File: src/rtl/uart_pkg.sv
// Shared UART definitions: receiver state encoding and oversampling constants,
// common to the receive path and the transmitter's tick logic.
package uart_pkg;

   typedef enum logic [2:0] {
      IDLE  = 3'd0,
      START = 3'd1,
      DATA  = 3'd2,
      STOP  = 3'd3,
      DONE  = 3'd4
   } rx_state_t;

   localparam int OVERSAMPLE = 16;
   localparam int MID_SAMPLE = 8;

endpackage

File: src/rtl/baud_tick_gen.sv
// Oversample tick generator: one-clk s_tick every tick_div clocks, re-phasable via clr.
module baud_tick_gen #(
   parameter int tick_div = 10
) (
   input  logic clk,
   input  logic reset,
   input  logic clr,
   output logic s_tick
);

   localparam int CW = (tick_div > 1) ? $clog2(tick_div) : 1;

   logic [CW-1:0] cnt_reg;

   assign s_tick = (cnt_reg == CW'(tick_div - 1));

   always_ff @(posedge clk) begin
      if (reset || clr) begin
         cnt_reg <= '0;
      end else if (s_tick) begin
         cnt_reg <= '0;
      end else begin
         cnt_reg <= cnt_reg + 1'b1;
      end
   end

endmodule

File: src/rtl/uart_receiver.sv
// UART receive stage: 16x oversampled, mid-cell sampling, MSB-first data,
// one-cycle rx_done strobe with a framing-error flag.
module uart_receiver
   import uart_pkg::*;
#(
   parameter int nbits    = 8,
   parameter int stpbits  = 2,
   parameter int tick_div = 10
) (
   input  logic             clk,
   input  logic             reset,
   input  logic             rx,
   output logic [nbits-1:0] rx_dout,
   output logic             rx_done,
   output logic             frame_err,
   output logic             rx_busy
);

   localparam int NMAX = (nbits > stpbits) ? nbits : stpbits;
   localparam int NW   = $clog2(NMAX) + 1;

   rx_state_t        state_reg, state_next;
   logic [3:0]       s_cnt_reg, s_cnt_next;
   logic [NW-1:0]    n_cnt_reg, n_cnt_next;
   logic [nbits-1:0] shreg_reg, shreg_next;
   logic             err_reg, err_next;
   logic [nbits-1:0] dout_reg, dout_next;
   logic             ferr_reg, ferr_next;
   logic             rx_meta_reg, rxs_reg, rxs_prev_reg;
   logic             s_tick;
   logic             tick_clr;

   baud_tick_gen #(.tick_div(tick_div)) u_tick (
      .clk    (clk),
      .reset  (reset),
      .clr    (tick_clr),
      .s_tick (s_tick)
   );

   always_ff @(posedge clk) begin
      if (reset) begin
         state_reg    <= IDLE;
         s_cnt_reg    <= '0;
         n_cnt_reg    <= '0;
         shreg_reg    <= '0;
         err_reg      <= 1'b0;
         dout_reg     <= '0;
         ferr_reg     <= 1'b0;
         rx_meta_reg  <= 1'b1;
         rxs_reg      <= 1'b1;
         rxs_prev_reg <= 1'b0;
      end else begin
         state_reg    <= state_next;
         s_cnt_reg    <= s_cnt_next;
         n_cnt_reg    <= n_cnt_next;
         shreg_reg    <= shreg_next;
         err_reg      <= err_next;
         dout_reg     <= dout_next;
         ferr_reg     <= ferr_next;
         rx_meta_reg  <= rx;
         rxs_reg      <= rx_meta_reg;
         rxs_prev_reg <= rxs_reg;
      end
   end

   always_comb begin
      state_next = state_reg;
      s_cnt_next = s_cnt_reg;
      n_cnt_next = n_cnt_reg;
      shreg_next = shreg_reg;
      err_next   = err_reg;
      dout_next  = dout_reg;
      ferr_next  = ferr_reg;
      tick_clr   = 1'b0;

      case (state_reg)
         IDLE: begin
            if (rxs_prev_reg && !rxs_reg) begin
               state_next = START;
               s_cnt_next = '0;
               tick_clr   = 1'b1;
            end
         end
         START: begin
            if (s_tick) begin
               if (s_cnt_reg == 4'(MID_SAMPLE - 1)) begin
                  if (rxs_reg) begin
                     state_next = IDLE;
                  end else begin
                     state_next = DATA;
                     s_cnt_next = '0;
                     n_cnt_next = '0;
                     err_next   = 1'b0;
                  end
               end else begin
                  s_cnt_next = s_cnt_reg + 1'b1;
               end
            end
         end
         DATA: begin
            if (s_tick) begin
               if (s_cnt_reg == 4'(OVERSAMPLE - 1)) begin
                  s_cnt_next = '0;
                  shreg_next = {shreg_reg[nbits-2:0], rxs_reg};
                  if (n_cnt_reg == NW'(nbits - 1)) begin
                     n_cnt_next = '0;
                     state_next = STOP;
                  end else begin
                     n_cnt_next = n_cnt_reg + 1'b1;
                  end
               end else begin
                  s_cnt_next = s_cnt_reg + 1'b1;
               end
            end
         end
         STOP: begin
            if (s_tick) begin
               if (s_cnt_reg == 4'(OVERSAMPLE - 1)) begin
                  s_cnt_next = '0;
                  err_next   = err_reg | ~rxs_reg;
                  if (n_cnt_reg == NW'(stpbits - 1)) begin
                     n_cnt_next = '0;
                     state_next = DONE;
                     // Load on DONE entry so the word and flag are valid alongside rx_done.
                     dout_next  = shreg_reg;
                     ferr_next  = err_next;
                  end else begin
                     n_cnt_next = n_cnt_reg + 1'b1;
                  end
               end else begin
                  s_cnt_next = s_cnt_reg + 1'b1;
               end
            end
         end
         DONE: begin
            state_next = IDLE;
         end
         default: begin
            state_next = IDLE;
         end
      endcase
   end

   assign rx_dout   = dout_reg;
   assign frame_err = ferr_reg;
   assign rx_done   = (state_reg == DONE);
   assign rx_busy   = (state_reg != IDLE);

endmodule

File: config.mk
export PLATFORM = asap7
export DESIGN_NAME = uart_receiver
export DESIGN_NICKNAME = d
export VERILOG_FILES = /design/src/rtl/uart_pkg.sv /design/src/rtl/baud_tick_gen.sv /design/src/rtl/uart_receiver.sv
export SDC_FILE = /design/constraint.sdc
export NUM_CORES = 1
export LEC_CHECK = 0
export BUFFER_PORTS_ARGS = -buffer_cell BUFx2_ASAP7_75t_R
export CAP_MARGIN = 15
export CORE_AREA = 2 2 10.1 14.3
export CORNER = BC
export DETAILED_ROUTE_END_ITERATION = 8
export DIE_AREA = 0 0 12.1 16.3
export PLACE_DENSITY = 0.55
export SLEW_MARGIN = 0
export SYNTH_ARGS = -nofsm -noshare
export SYNTH_HDL_FRONTEND = slang
export SYNTH_HIERARCHICAL = 1
export SYNTH_MINIMUM_KEEP_SIZE = 0
export SYNTH_SLANG_ARGS = --single-unit
export TNS_END_PERCENT = 10
File: constraint.sdc
# times in ps, capacitances in fF
create_clock -name clk -period 330 [get_ports clk]
set_input_delay 49.5 -clock clk [delete_from_list [all_inputs] [get_ports clk]]
set_output_delay 49.5 -clock clk [all_outputs]
set_load 5 [all_outputs]
==> flow_metrics.env, run 1 <==
export IMPL_tightestPinTransition_ps=107.5
export IMPL_die_area_um2=197.2
export IMPL_ant_nets=0
export IMPL_max_freq_ghz=4.368
export IMPL_hold_depth=2
export IMPL_antenna_cells=0
export IMPL_required_ps=281
export IMPL_ys_ff_latch=36
export IMPL_min_path_type="input port to flip-flop"
export IMPL_grt_use_total_pct=3.393
export IMPL_viasPerCell=6.052
export IMPL_p_comb_share_pct=4.9
export IMPL_path_clk_slew_ps=17
export IMPL_die_h_um=16.30
export IMPL_r2r_start="u_tick/cnt_reg[0]$_SDFF_PP0_"
export IMPL_dr_pass1_iters=4
export IMPL_avgSynthCellArea_um2=0.1215
export IMPL_drive_gt1_share_pct=32.23
export IMPL_power_share_switching_pct=21.55
export IMPL_syn_inst=236
export IMPL_io_pins=14
export IMPL_dr_wl_m4_um=25
export IMPL_cts_made_buffers=5
export IMPL_r2r_setup_slack_ps=108
export IMPL_core_area_um2=95.59
export IMPL_crit_arrival_ps=179
export IMPL_postCtsHoldBufs=0
export IMPL_cts_sinks=36
export IMPL_syn_area_um2=28.66
export IMPL_worstHoldStart="rx"
export IMPL_period_needed_ps=228.9
export IMPL_setup_violations=0
export IMPL_worstReg2RegEnd="frame_err$_SDFFE_PP0P_"
export IMPL_crit_chain="INVx1 -> AND2x2 -> BUFx2"
export IMPL_min_to="rx_meta_reg$_SDFF_PP1_"
export IMPL_finalNetCount=244
export IMPL_num_vias=1997
export IMPL_critPathBufInv=2
export IMPL_drt_m2_wl_um=191
export IMPL_leakage_nw=20.80
export IMPL_cts_tree="done"
export IMPL_die_w_um=12.10
export IMPL_grt_ovfl_total=0
export IMPL_clock_root_buffer="BUFx4"
export IMPL_critPathLaunchType="flip-flop"
export IMPL_grt_max_degree=25
export IMPL_rsz0062_at_grt="no"
export IMPL_routed_wl_um=532
export IMPL_fill_cells=468
export IMPL_cp_slowest_cell="DFFHQNx1"
export IMPL_powerDensity_nw_per_um2=10790
export IMPL_ir_drop_v=0.003075
export IMPL_hpwlAfterDp_um=389.9
export IMPL_setup_tns_ps=0
export IMPL_cts_buffer_depth=2
export IMPL_wire_per_inst_um=1.612
export IMPL_floorplan_initialDensity_pct=29.99
export IMPL_ys_seq_area_share_pct=36.62
export IMPL_grt_pass1_wl_um=886
export IMPL_m3WireLength_um=298
export IMPL_top_layer_used="M5"
export IMPL_cap_violations=0
export IMPL_cts_resized=0
export IMPL_portBuffers=13
export IMPL_ys_warn_count=33
export IMPL_status="finished clean"
export IMPL_power_switching_mw=0.07447
export IMPL_drv_slew=0
export IMPL_synth_top_flop_cell="DFFHQNx1"
export IMPL_seq_power_share_pct=48.8
export IMPL_rows=44
export IMPL_r2r_cells=6
export IMPL_maxSlewHeadroom_pct=66.42
export IMPL_hold_ws_ps=20.22
export IMPL_critical_path_top_delay_family="flip-flops"
export IMPL_cts_max_level=2
export IMPL_crit_path_max_incr_delay_ps=72
export IMPL_cp_max_fo=15
export IMPL_drt_iter0_drc=74
export IMPL_post_cts_setup_buffer_count=0
export IMPL_finalHoldViolCount=0
export IMPL_p_int_mw=0.2711
export IMPL_yosysUniqueCellTypes=34
export IMPL_end_kind="output port"
export IMPL_path_class="flip-flop to output port"
export IMPL_clock_latency_ps=42
export IMPL_area_growth_pct=11.75
export IMPL_gp_congestion=0.5344
export IMPL_skew_ps=2.109
export IMPL_period_share_pct=69.38
export IMPL_pwr_share_clk_pct=46.3
export IMPL_grt_pass1_vias=1914
export IMPL_async_reset_ff_share_pct=0
export IMPL_drc=0
export IMPL_syn_nets=239
-- cells by family after synthesis --
logic type      after synthesis  synth area share, %
buf+inv                      55                11.24
xor+xnor                      1               0.5595
simple gates                 80                28.28
flops                        36                36.62
compound gates               64                23.30
-- how the worst max path moves through the flow --
stage,cells after the start,startpoint,to
after floorplan,7,u_tick/cnt_reg[0]$_SDFF_PP0_,shreg_reg[6]$_SDFFE_PP0P_
after global placement,5,reset,n_cnt_reg[1]$_SDFFE_PP0P_
after detailed placement,5,reset,n_cnt_reg[1]$_SDFFE_PP0P_
after CTS,3,state_reg[2]$_SDFFE_PP0P_,rx_done
after global routing,3,state_reg[2]$_SDFFE_PP0P_,rx_busy
final,3,state_reg[2]$_SDFFE_PP0P_,rx_done
-- metal layers --
| metal | global-route usage (%) | vias up |
|---|---|---|
| M1 | - | 831 |
| M2 | 6.326 | 1079 |
| M3 | 7.580 | 71 |
| M4 | 1.014 | 16 |
| M5 | 1.413 | 0 |
| M6 | 0 | 0 |
| M7 | 0 | - |
-- cells in the mapped netlist, drive strengths merged, types with 2 or more instances --
library cell	number	share of area, %
AOI21	2	0.81
OR3	8	2.4
NOR2	12	3.9
AND3	9	2.7
AND5	4	2.2
NAND2	10	3.1
DFFHQN	36	37
INV	39	6.1
OA211	22	9.0
AND4	10	3.8
AND2	9	2.7
OR2	5	1.5
OR4	7	2.5
AO21	27	8.2
BUF	16	5.2
NOR3	2	1.6
OA21	8	2.8
OR5	3	1.2
-- stage by stage --
step	utilization [%]	cells	instance area, um^2	setup WS [ps]	total power [mW]
2_1_floorplan	-	236	28.66	116.6	0.1902
3_3_place_gp	32.20	322	30.78	97.47	0.1920
3_5_place_dp	32.20	322	30.78	98.71	0.1919
4_1_cts	33.51	330	32.03	99.18	0.3490
5_1_grt	33.51	330	32.03	94.65	0.3536
6_report	33.51	330	32.03	101.1	0.3456
-- power by group through the flow --
stage	Sequential (mW)	Clock (mW)	Combinational [mW]
after CTS	0.169	0.163	0.0170
after detailed placement	0.175	0	0.0169
after global placement	0.175	0	0.0170
after global routing	0.169	0.167	0.0179
after floorplan	0.174	0	0.0163
final	0.169	0.160	0.0168
-- layout by cell type, fill, tap and decap left out --
cell	instances
BUFx24	1
OAI21x1	1
AND3x1	9
BUFx12	1
AO221x1	1
OR5x1	3
OA211x2	22
OA21x2	8
AO21x1	27
NOR2x2	1
AND5x2	1
OR4x1	7
NOR3x2	1
NAND3x1	1
AOI21x1	2
BUFx3	1
BUFx4	5
NOR2x1	11
AND2x2	9
AND4x2	5
AND5x1	3
AOI211x1	1
AND4x1	5
INVx1	37
AO33x2	1
NOR3x1	1
BUFx2	13
DFFHQNx1	36
OR2x2	5
INVx3	1
INVx2	2
NAND2x1	10
XNOR2x2	1
AO32x1	1
OR3x1	8
-- cell type report --
class / count / area [um^2] / area share (%)
flip-flops and latches: 36 / 10.50 / 32.77
well taps: 88 / 2.566 / 8.011
multi-input cells: 145 / 14.94 / 46.65
inverters: 39 / 1.735 / 5.416
repair buffers: 14 / 1.035 / 3.232
clock inverters: 1 / 0.07290 / 0.2276
clock buffers: 7 / 1.181 / 3.687
No activity file was read; power rests on OpenSTA's default activity.
==> run 2: changes to the inputs <==
Settings changed: PLACE_DENSITY 0.55 to 0.56.
Clock period 330 ps to 200 ps, I/O delays scaled along.
==> flow_metrics.env, run 2 (synthesis gave the netlist of run 1 again) <==
export IMPL_dr_pass1_iters=3
export IMPL_min_path_type="input port to flip-flop"
export IMPL_ant_nets=0
export IMPL_seq_power_share_pct=47.7
export IMPL_cts_max_level=2
export IMPL_pwr_share_clk_pct=45.9
export IMPL_clock_root_buffer="BUFx4"
export IMPL_m3WireLength_um=315
export IMPL_required_ps=237
export IMPL_area_growth_pct=19.99
export IMPL_power_share_switching_pct=21.71
export IMPL_mostFrequentLayoutCells="INVx1, DFFHQNx1, AO21x1, BUFx3, OA211x2"
export IMPL_powerDensity_nw_per_um2=16800
export IMPL_cts_tree="done"
export IMPL_drv_slew=0
export IMPL_viasPerCell=5.842
export IMPL_hpwlAfterDp_um=423
export IMPL_rsz0062_at_grt="no"
export IMPL_core_area_um2=95.59
export IMPL_rows=44
export IMPL_cp_slowest_cell="DFFHQNx1"
export IMPL_grt_max_degree=17
export IMPL_mostFrequentLayoutCell="INVx1"
export IMPL_maxSlewHeadroom_pct=83.90
export IMPL_crit_arrival_ps=232
export IMPL_p_comb_share_pct=6.5
export IMPL_max_freq_ghz=5.132
export IMPL_die_w_um=12.10
export IMPL_num_vias=2068
export IMPL_crit_chain="INVx1 -> AND4x2 -> BUFx3 -> AND2x2 -> OA211x2 -> AND4x1 -> OA21x2"
export IMPL_drive_gt1_share_pct=39.85
export IMPL_portBuffers=13
export IMPL_antenna_cells=0
export IMPL_drt_iter0_drc=75
export IMPL_grt_pass1_wl_um=923
export IMPL_cap_violations=0
export IMPL_die_area_um2=197.2
export IMPL_cts_sinks=36
export IMPL_tightestPinTransition_ps=51.52
export IMPL_period_needed_ps=194.9
export IMPL_leakage_nw=23.97
export IMPL_postLayoutCellArea_um2=34.39
export IMPL_drt_m2_wl_um=203
export IMPL_p_int_mw=0.4524
export IMPL_crit_path_max_incr_delay_ps=45
export IMPL_setup_violations=0
export IMPL_critPathLaunchType="flip-flop"
export IMPL_post_dp_cell_area_um2=32.88
export IMPL_critPathBufInv=2
export IMPL_floorplan_initialDensity_pct=29.99
export IMPL_die_h_um=16.30
export IMPL_routed_wl_um=558
export IMPL_clock_latency_ps=42
export IMPL_end_kind="flip-flop"
export IMPL_period_share_pct=97.44
export IMPL_post_place_ws_ps=-1.232
export IMPL_finalNetCount=268
export IMPL_power_switching_mw=0.1255
export IMPL_sequential_cell_area_um2=10.51
export IMPL_cts_made_buffers=5
export IMPL_io_pins=14
export IMPL_gp_congestion=0.5430
export IMPL_dr_wl_m4_um=26
export IMPL_status="finished clean"
export IMPL_skew_ps=2.353
export IMPL_grt_use_total_pct=3.563
export IMPL_critical_path_top_delay_family="simple AND/OR/NAND/NOR gates"
export IMPL_grt_pass1_vias=2020
export IMPL_finalHoldViolCount=0
export IMPL_ir_drop_v=0.004077
export IMPL_path_class="flip-flop to flip-flop"
export IMPL_finalWorstSetupSlack_ps=5.128
export IMPL_wire_per_inst_um=1.576
export IMPL_fill_cells=512
export IMPL_cp_max_fo=6
export IMPL_cts_buffer_depth=2
export IMPL_drc=0
export IMPL_path_clk_slew_ps=18
export IMPL_grt_ovfl_total=0
export IMPL_multi_input_area_um2=15.15
==> run 2: worst min-delay path, stage by stage <==
cell	delay, ps
BUFx2	10
BUFx2	17
NOR2x1	8
==> run 2: power groups by stage <==
stage,clock network [mW],logic (mW),registers (mW)
2_1_floorplan,0,0.0270,0.287
3_3_place_gp,0,0.0363,0.286
3_5_place_dp,0,0.0364,0.286
4_1_cts,0.268,0.0373,0.276
5_1_grt,0.275,0.0392,0.275
6_report,0.265,0.0374,0.275
==> run 2: stage by stage <==
stage	utilization [%]	instances	TNS [ps]	hold slack, ps	power, mW
2_1_floorplan	-	236	-0.01819	30.38	0.3140
3_3_place_gp	34.40	344	0	32.79	0.3220
3_5_place_dp	34.40	344	-1.232	32.03	0.3221
4_1_cts	35.86	354	0	10.09	0.5811
5_1_grt	35.98	354	0	10.49	0.5899
6_report	35.98	354	0	9.750	0.5779
==> run 2: layout make-up <==
type	instances	share of cell area [%]
Sequential cell	36	30.56
Inverter	39	5.045
Clock inverter	1	0.2120
Multi-Input combinational cell	145	44.04
Tap cell	88	7.461
Clock buffer	7	3.434
Timing Repair Buffer	38	9.241
==> run 2: final timing paths <==
path / from / to / slack [ps] / depth (start not counted)
worst max-delay path: u_tick/cnt_reg[3]$_SDFF_PP0_ / s_cnt_reg[1]$_SDFFE_PP0P_ / 5 / 7
worst min-delay path: reset / rxs_prev_reg$_SDFF_PP0_ / 10 / 3
worst min register to register: rx_meta_reg$_SDFF_PP1_ / rxs_reg$_SDFF_PP1_ / 32 / 1
worst max register to register: u_tick/cnt_reg[3]$_SDFF_PP0_ / s_cnt_reg[1]$_SDFFE_PP0P_ / 5 / 7
==> run 2: repair_timing <==
| item | 4_1_cts | 5_1_grt |
|---|---|---|
| hold buffers | 2 | 0 |
| endpoints found under the hold margin | 2 | 0 |
| resized for setup | 0 | 5 |
| setup endpoints to repair | 0 | 6 |
| setup buffers | 0 | 0 |
==> run 2: metal layers <==
metal  share of wire [%]  track usage (%)  vias to the layer above
M1                     -                -                      878
M2                    36            6.698                     1122
M3                    56            8.127                       55
M4                   4.7            1.054                       13
M5                   2.3            1.209                        0
M6                     0                0                        0
M7                     0                0                        -
==> run 3: changes to the inputs <==
==> constraint.sdc (replaced) <==
# times in ps, capacitances in fF
create_clock -name clk -period 200 [get_ports clk]
set_input_delay 20 -clock clk [delete_from_list [all_inputs] [get_ports clk]]
set_output_delay 20 -clock clk [all_outputs]
set_load 5 [all_outputs]
==> flow_metrics.env, run 3 (synthesis gave the netlist of run 1 again) <==
export IMPL_status="finished clean"
export IMPL_cts_tree="done"
export IMPL_floorplan_initialDensity_pct=29.99
export IMPL_io_pins=14
export IMPL_num_vias=2083
export IMPL_hold_ws_ps=2.077
export IMPL_cp_max_fo=8
export IMPL_fill_cells=483
export IMPL_maxSlewHeadroom_pct=82.32
export IMPL_setup_tns_ps=0
export IMPL_mostFrequentLayoutCell="INVx1"
export IMPL_cp_slowest_cell="DFFHQNx1"
export IMPL_drv_slew=0
export IMPL_ir_drop_v=0.003257
export IMPL_grt_m4_usage_pct=1.193
export IMPL_finalNetCount=271
export IMPL_tightestPinTransition_ps=56.59
export IMPL_dr_pass1_iters=4
export IMPL_core_area_um2=95.59
export IMPL_grt_pass1_wl_um=957
export IMPL_leakage_nw=24.12
export IMPL_worstHoldStart="rx"
export IMPL_drc=0
export IMPL_antenna_cells=0
export IMPL_critical_path_top_delay_family="buffers and inverters"
export IMPL_path_clk_slew_ps=18
export IMPL_mostFrequentLayoutCells="INVx1, DFFHQNx1, AO21x1, BUFx3, OA211x2"
export IMPL_gp_congestion=0.5568
export IMPL_busiest_layer="M3"
export IMPL_r2r_setup_slack_ps=11
export IMPL_clock_latency_ps=43
export IMPL_cts_made_buffers=5
export IMPL_final_util_pct=36.17
export IMPL_grt_max_degree=17
export IMPL_cts_max_level=2
export IMPL_cts_sinks=36
export IMPL_viasPerCell=5.835
export IMPL_wire_per_inst_um=1.627
export IMPL_crit_start="state_reg[0]$_SDFFE_PP0P_"
export IMPL_cap_violations=0
export IMPL_worstReg2RegEnd="s_cnt_reg[1]$_SDFFE_PP0P_"
export IMPL_dr_wl_m4_um=29
export IMPL_r2r_cells=7
export IMPL_die_h_um=16.30
export IMPL_area_growth_pct=20.60
export IMPL_r2r_start="u_tick/cnt_reg[3]$_SDFF_PP0_"
export IMPL_rsz0062_at_grt="no"
export IMPL_required_ps=180
export IMPL_critPathBufInv=3
export IMPL_setup_violations=0
export IMPL_min_path_type="input port to flip-flop"
export IMPL_die_w_um=12.10
export IMPL_portBuffers=13
export IMPL_grtUsagem3_pct=8.568
export IMPL_crit_path_max_incr_delay_ps=44
export IMPL_period_share_pct=95.69
export IMPL_rows=44
export IMPL_critPathLaunchType="flip-flop"
export IMPL_crit_arrival_ps=171
export IMPL_hold_depth=3
export IMPL_grt_pass1_vias=2074
export IMPL_max_freq_ghz=5.225
export IMPL_drive_gt1_share_pct=40.15
export IMPL_grt_use_m2_pct=6.789
export IMPL_die_area_um2=197.2
export IMPL_powerDensity_nw_per_um2=16720
export IMPL_crit_chain="BUFx3 -> AND3x1 -> INVx1 -> BUFx2"
export IMPL_ant_nets=0
export IMPL_grt_use_total_pct=3.716
export IMPL_period_needed_ps=191.4
export IMPL_path_class="flip-flop to output port"
export IMPL_end_kind="output port"
export IMPL_drt_iter0_drc=36
export IMPL_grt_ovfl_total=0
export IMPL_hpwlAfterDp_um=451.2
export IMPL_skew_ps=2.707
export IMPL_min_to="rx_meta_reg$_SDFF_PP1_"
export IMPL_cts_buffer_depth=2
export IMPL_m3WireLength_um=329
export IMPL_finalHoldViolCount=0
export IMPL_routed_wl_um=581
export IMPL_drt_m2_wl_um=208
export IMPL_clock_root_buffer="BUFx4"
[run 3: cell types whose count changed in the layout (fill, tap and decap cells not counted)]
| cell | change |
|---|---|
| AND3x1 | +1 |
| AND3x2 | -1 |
| BUFx2 | +1 |
| BUFx3 | +3 |
| BUFx6f | -1 |
[run 3: timing repair]
item	CTS	global route
gates resized for setup	1	1
setup buffers	0	1
hold buffers	2	0
setup endpoints to repair	1	2
hold endpoints to repair	2	0
[run 3: where the power goes]
part	switching, mW	internal (mW)
Sequential	0.00205	0.273
Clock	0.102	0.162
Combinational	0.0212	0.0168
[run 3: final cells by class]
cell class,instances,area (um^2),share of cell area [%]
clock buffer,7,1.181,3.416
clock inverter,1,0.07290,0.2109
inverter,39,1.735,5.019
multi-input combinational,145,15.13,43.78
sequential,36,10.51,30.41
tap,88,2.566,7.423
timing repair buffer,41,3.368,9.743
[run 3: per-stage QoR]
stage | instance area, um^2 | setup WS, ps | cells | power [mW]
final | 34.57 | 8.610 | 357 | 0.5780
after global routing | 34.57 | 3.251 | 357 | 0.5910
after CTS | 34.47 | 2.120 | 356 | 0.5811
after detailed placement | 33.05 | 2.560 | 346 | 0.3229
after global placement | 33.05 | 3.679 | 346 | 0.3229
after floorplan | 28.91 | -0.01819 | 236 | 0.3140
[run 3: layer usage]
metal / vias to the layer above / part of all wire [%]
M4: 13 / 5.0
M1: 884 / -
M3: 82 / 57
M7: - / 0
M5: 0 / 2.2
M2: 1104 / 36
M6: 0 / 0
[run 3: worst max-delay path by stage]
stage / depth (start not counted) / to / slack [ps]
3_3_place_gp: 6 / n_cnt_reg[1]$_SDFFE_PP0P_ / 4
5_1_grt: 4 / rx_busy / 3
4_1_cts: 4 / rx_busy / 2
2_1_floorplan: 7 / state_reg[1]$_SDFFE_PP0P_ / -0.02
6_report: 4 / rx_busy / 9
3_5_place_dp: 6 / n_cnt_reg[1]$_SDFFE_PP0P_ / 3
[run 3: worst min-delay path: stages]
cell and delay, ps:
BUFx2 10, BUFx2 12, OR2x2 15
